## src/rtl/logic_serial_ctrl.sv

```systemverilog
// Bit-serial controller feeding an external 1-bit logic slice.
// Streams operands LSB first and collects the slice output into result.
module logic_serial_ctrl #(
  parameter int WIDTH = 8
) (
  input  logic             clk,
  input  logic             rst_n,
  input  logic             start,
  input  logic [2:0]       op,
  input  logic [WIDTH-1:0] a_in,
  input  logic [WIDTH-1:0] b_in,
  output logic             slice_a,
  output logic             slice_b,
  output logic             slice_cin,
  output logic             slice_opsel0,
  output logic             slice_opsel1,
  output logic             slice_opsel2,
  input  logic             slice_out,
  output logic             busy,
  output logic             done,
  output logic             err,
  output logic [WIDTH-1:0] result,
  output logic             zero
);

  localparam int CW = (WIDTH > 1) ? $clog2(WIDTH) : 1;

  typedef enum logic [1:0] {
    IDLE = 2'd0,
    RUN  = 2'd1,
    DONE = 2'd2
  } state_t;

  state_t r_state;
  state_t w_state_nxt;

  logic [WIDTH-1:0] r_a;
  logic [WIDTH-1:0] r_b;
  logic [2:0]       r_op;
  logic [CW-1:0]    r_cnt;
  logic             r_prev;
  logic [WIDTH-1:0] r_result;
  logic             r_err;
  logic             r_zero;

  logic             w_run;
  logic             w_accept;
  logic             w_legal;
  logic             w_last;
  logic [WIDTH-1:0] w_res_nxt;

  assign w_run     = (r_state == RUN);
  assign w_accept  = (r_state == IDLE) && start;
  assign w_legal   = ~op[2] | (op[1:0] == 2'b00);
  assign w_last    = w_run && (r_cnt == CW'(WIDTH - 1));
  assign w_res_nxt = {slice_out, r_result[WIDTH-1:1]};

  always_ff @(posedge clk or negedge rst_n) begin
    if (!rst_n) begin
      r_state <= IDLE;
    end else begin
      r_state <= w_state_nxt;
    end
  end

  always_comb begin
    w_state_nxt = r_state;
    unique case (r_state)
      IDLE: begin
        if (start) begin
          w_state_nxt = w_legal ? RUN : DONE;
        end
      end
      RUN: begin
        if (w_last) begin
          w_state_nxt = DONE;
        end
      end
      DONE:    w_state_nxt = IDLE;
      default: w_state_nxt = IDLE;
    endcase
  end

  always_ff @(posedge clk or negedge rst_n) begin
    if (!rst_n) begin
      r_a      <= '0;
      r_b      <= '0;
      r_op     <= '0;
      r_cnt    <= '0;
      r_prev   <= 1'b0;
      r_result <= '0;
      r_err    <= 1'b0;
      r_zero   <= 1'b0;
    end else if (w_accept) begin
      r_err  <= ~w_legal;
      r_zero <= ~w_legal;
      if (w_legal) begin
        r_a    <= a_in;
        r_b    <= b_in;
        r_op   <= op;
        r_cnt  <= '0;
        r_prev <= 1'b0;
      end else begin
        r_result <= '0;
      end
    end else if (w_run) begin
      // prev holds A[k-1] so the slice can implement shift-left via cin
      r_a      <= r_a >> 1;
      r_b      <= r_b >> 1;
      r_prev   <= r_a[0];
      r_result <= w_res_nxt;
      if (w_last) begin
        r_zero <= (w_res_nxt == '0);
      end else begin
        r_cnt <= r_cnt + 1'b1;
      end
    end
  end

  assign busy         = w_run;
  assign done         = (r_state == DONE);
  assign err          = r_err;
  assign zero         = r_zero;
  assign result       = r_result;
  assign slice_a      = w_run & r_a[0];
  assign slice_b      = w_run & r_b[0];
  assign slice_cin    = w_run & r_prev;
  assign slice_opsel0 = w_run & r_op[0];
  assign slice_opsel1 = w_run & r_op[1];
  assign slice_opsel2 = w_run & r_op[2];

endmodule
```

## config.mk

```make
export PLATFORM = ihp-sg13g2
export DESIGN_NAME = logic_serial_ctrl
export DESIGN_NICKNAME = d
export VERILOG_FILES = /design/src/rtl/logic_serial_ctrl.sv
export SDC_FILE = /design/constraint.sdc
export NUM_CORES = 1
export LEC_CHECK = 0
export ABC_AREA = 1
export BUFFER_PORTS_ARGS = -buffer_cell sg13g2_buf_4
export CORE_ASPECT_RATIO = 1.25
export CORE_UTILIZATION = 54
export CTS_CLUSTER_DIAMETER = 50
export CTS_CLUSTER_SIZE = 5
export DETAILED_ROUTE_END_ITERATION = 8
export HOLD_SLACK_MARGIN = 0.03
export MAX_ROUTING_LAYER = Metal4
export PLACE_DENSITY = 0.81
export SLEW_MARGIN = 20
export SYNTH_ARGS = -nofsm -noshare
export SYNTH_HDL_FRONTEND = slang
export SYNTH_SLANG_ARGS = --single-unit
```

## constraint.sdc

```tcl
create_clock -name clk -period 1 [get_ports clk]
set_input_delay 0.05 -clock clk [delete_from_list [all_inputs] [get_ports clk]]
set_output_delay 0.05 -clock clk [all_outputs]
set_load 0.005 [all_outputs]
```

; ---- After elaboration in Yosys (flattened, before gate mapping)
; Index checks and enable logic that the tools add are counted.
[word_totals]
register_bits = 35
latchBits = 0
mem_bits_rw = 0
mem_bits_ro = 0
input_bits = 23
elab_cells = 63
mem_count = 0
[classes]
n_addsub = 1
n_mul = 0
div = 0
magnitude_cmp = 0
eq_ne = 8
shifts = 0
n_mux = 23
n_bitwise = 9
reduce_logical = 13
[ops]
columns = op, count
row1 = two-way mux 8 bit, 9
row2 = two-way mux 3 bit, 4
row3 = AND reduction 2 bit, 5
row4 = logical NOT 8 bit, 1
row5 = AND 1 bit, 6
row6 = two-way mux 1 bit, 6
row7 = two-way mux 2 bit, 3
row8 = != test 2 bit (second input constant), 3
row9 = logical NOT 2 bit, 2
row10 = != test 2 x 1 -> 1 bit (second input constant), 2
row11 = one-hot mux 2 bit (2 select lines), 1
row12 = nonzero test 2 bit, 2
row13 = adder 3 x 1 -> 3 bit (second input constant), 1
row14 = equality test 3 bit (second input constant), 1
row15 = AND reduction 3 bit, 1
row16 = equality test 2 x 1 -> 1 bit (second input constant), 1
row17 = equality test 2 bit (second input constant), 1
row18 = logical AND 1 bit, 2
row19 = NOT 1 bit, 2
row20 = bitwise OR 1 bit, 1

; ---- Logic depth before layout (Yosys ltp)
[logic_depth]
word_depth = 5
ltp_mapped = 7
depth_no_buf = 7

; ---- Worst setup path before layout
; Ideal clock, no wire load.
[synth_timing]
path_type = reg-to-reg
startpoint = reg r_state[0]
endpoint = reg r_a[1]
setup_time_ps = 119
arrival_ps = 795
required_ps = 881
slack_ps = 85
stages_incl_launch_ff = 8
path_buffers = 1
cell_sequence = dfrbpq_1 nor2_1 nand2_1 buf_1 nand2_1 nand2_1 nand2_1 nand2_1
[synth_via]
elab_chain_len = 4
word_cells_on_any_way = 7
cone_classes = 2 x eq/ne / 1 x mux / 4 x reduce/logical
[synth_rtl]
columns = element, line_no
row1 = start: declaration, 34  ; state_t r_state;
row2 = start signal: assignment, 62  ; r_state <= w_state_nxt;
row3 = logical NOT 2 bit, 53  ; assign w_accept = (r_state == IDLE) && start;
row4 = logical AND 1 bit, 53
row5 = != test 2 x 1 -> 1 bit (no line) / nonzero test 2 bit (equally long branches), -
row6 = AND reduction 2 bit (no line), -
row7 = end signal: assignment, 98  ; r_a <= a_in;
row8 = end signal: assignment, 108  ; r_a <= r_a >> 1;
row9 = end: declaration, 37  ; logic [WIDTH-1:0] r_a;
; Several ways; a longest one is shown, not always the timed one.
; A chain may end at the register's enable or synchronous reset.

; ---- Worst setup path after layout
[layout_timing]
startpoint = in op[2]
endpoint = reg r_b[6]
[layout_via]
elab_chain_len = 4
[layout_rtl]
columns = element, line_no
row1 = start: declaration, 9  ; input logic [2:0] op,
row2 = NOT 1 bit, 54  ; assign w_legal = ~op[2] | (op[1:0] == 2'b00);
row3 = bitwise OR 1 bit, 54
row4 = != test 2 x 1 -> 1 bit (no line), -
row5 = AND reduction 2 bit (no line), -
row6 = end signal: assignment, 99  ; r_b <= b_in;
row7 = end signal: assignment, 109  ; r_b <= r_b >> 1;
row8 = end: declaration, 38  ; logic [WIDTH-1:0] r_b;
; No other way between the ends.

==> qor.yml <==
period_share_pct: 98.6
p_per_area_nw_per_um2: 1280
critPathLaunch: "op[2]"
grt.total_usage_pct: 10.4
place.gp.congestion: 0.587
portBuffers: 40
antenna_found_initial: 0
worst_pin_slew_ns: 0.239
dpl_cell_area_um2: 3890
slowest_delay_ns: 0.37
r2r_setup_slack_ns: 0.05
rsz0062_at_grt: "true"
ios: 41
drtIter0Drc: 122
overflow: 0
area_growth_pct: 33.8
netlist_instances: 224
reg2reg_depth: 6
syn_nets: 247
drv_cap: 0
drc_errors: 0
final_area_um2: 4280
synth_warnings: 1
finalPower_w: 0.00549
rows: 22
worstPathMaxFanout: 6
fin_skew_ns: 0.00370
diodes: 0
via_count: 1665
metal3_length_um: 2430
clockBufferDepth: 2
cts_made_buffers: 9
critPathCaptureType: "register"
cp_top_family: "buffers and inverters"
vdd_ir_drop_max_mv: 9.67
grt_max_degree: 9
synth_top_area_share_pct: 53.6
htreeDepth: 3
tapCellCount: 0
die_w_um: 104
syn_area_per_cell_um2: 14.3
coreArea_um2: 5670
final_period_minus_worst_setup_slack_ns: 0.986
r2r_end: "r_b[6]"
drt-metal2-wl_um: 3730
r2r_start: "r_state[0]"
grt_pass1_wl_um: 9910
p_leak_nw: 117
critPathKind: "primary input to register"
final-max-slew-violation-count: 0
clk_latency_ns: 0.23
hold_path_class: "primary input to register"
ys_seq_area_share_pct: 53.6
hold_viol_final: 0
critPathArrivalTime_ns: 1.09
root_buffer: "buf_4"
whs_path_depth: 3
wl_per_cell_um: 20.4
hpwl_um: 4720
fmax_mhz: 1010
grt_pass1_vias: 1635
critPathSlowestCell: "dlygate4sd3_1"
drtAntennaViolNets: 0
ys_seq_elements: 35
hold_end: "r_state[1]"
firstDrtPassIters: 4
status: "finished, final reports clean"
worst_ep_required_time_ns: 1.10
wirelength_um: 6340
vias_per_cell: 5.35
setup_viol: 0
yosys.area.top_type: "dfrbpq_1"
clock-sinks: 35
netlist_area_um2: 3200
fin_util_pct: 75.5
drv_fanout: 0
crit_chain: "dlygate4sd3_1 > buf_4 > o21ai_1 > nand2_2 > nand2_2 > buf_2 > nand2_1 > nand2_1"
fin_nets: 331
cp-start-kind: "primary input"
die-area_um2: 12600
worstHoldStart: "start"
relSlewSlack_pct: 90.5
drive_gt1_share_pct: 22.5
synthTopCellsByArea: "dfrbpq_1, nand2_1, nand3_1"
wl_metal4_um: 177
clk_pin_slew_ns: 0.04
cts_tree: "built"
initial_core_util_pct: 56.4
cp.buffers_inverters: 3
synth.distinct_cells: 16
chipHeight_um: 121
==> final cells by class <==
type                       count  area (um2)
sequential                    35        1720
multi-input combinational    170        1350
clock inverter                 5        27.2
fill                         257        1390
timing repair buffer          82         994
clock buffer                   9         131
inverter                      10        56.2
==> sequential cells by signal, summed over array words and instances (netlist names) <==
name / flops
zero: 1
r_a: 8
result: 8
r_b: 8
r_op: 3
r_state: 2
r_cnt: 3
err: 1
r_prev: 1
==> power by group <==
| group | switching, W | total [W] | internal [W] |
|---|---|---|---|
| clock | 0.000337 | 0.000681 | 0.000344 |
| sequential | 0.000237 | 0.00293 | 0.00270 |
| combinational | 0.000957 | 0.00188 | 0.000921 |
==> Yosys cell counts <==
| library cell | count |
|---|---|
| nor3_2 | 1 |
| a22oi_1 | 1 |
| inv_1 | 10 |
| nand3_1 | 29 |
| buf_8 | 1 |
| nor3_1 | 1 |
| buf_2 | 3 |
| a21o_1 | 1 |
| dfrbpq_1 | 35 |
| nand2_2 | 3 |
| buf_1 | 5 |
| a21oi_1 | 4 |
| o21ai_1 | 4 |
| nand2_1 | 109 |
| nor2_1 | 12 |
| nor2b_1 | 5 |
==> tightest hold or removal path, cell delays in order <==
cell and delay (ns):
buf_4 0.06, inv_1 0.06, a22oi_1 0.07
==> metal layers <==
| metal | global-route usage (%) | vias to the layer above | share of wire, % |
|---|---|---|---|
| Metal5 | - | - | 0 |
| Metal4 | 0 | 0 | 2.8 |
| Metal3 | 9.99 | 30 | 38 |
| Metal2 | 21.4 | 724 | 59 |
| Metal1 | - | 911 | - |
==> worst max path at each step <==
stage	end	cells after the start
6_report	r_b[6]	8
3_5_place_dp	r_a[5]	7
3_3_place_gp	r_b[0]	7
2_1_floorplan	r_a[1]	7
4_1_cts	slice_a	6
5_1_grt	r_b[6]	8
==> kinds of logic after synthesis <==
kind of cell / Yosys count / synth area share [%]
DFF: 35 / 53.6
AOI/OAI and AO/OA: 10 / 3.01
buffers and inverters: 19 / 4.43
and+or+nand+nor: 160 / 38.9
==> metrics by stage <==
stage | setup slack [ns] | setup TNS [ns] | hold WS [ns] | cells
after global routing | -0.0430 | -0.268 | 0.0373 | 311
after floorplan | 0.0854 | 0 | 0.147 | 224
final | 0.0139 | 0 | 0.0575 | 311
after detailed placement | -0.00374 | -0.00491 | 0.226 | 281
after global placement | 0.0720 | 0 | 0.219 | 281
after CTS | -0.0134 | -0.0134 | 0.0476 | 302
==> timing repair <==
action	4_1_cts	5_1_grt
hold buffers	7	0
endpoints found under the setup margin	11	22
hold endpoints to repair	8	0
setup buffers	0	10
cloned	0	0
pin swaps	0	2
gates resized for setup	5	11
==> layout by cell type (no fill, tap or decap), types with 2 or more instances in the layout <==
cell type,n
dfrbpq_1,33
nor2b_1,4
a21oi_1,4
inv_1,14
nand2_2,5
nand2_1,107
buf_1,24
o21ai_1,4
nand3_1,29
buf_2,8
dlygate4sd3_1,7
nor2_1,12
dfrbpq_2,2
buf_4,51
Power figures use the tool's default switching activity.
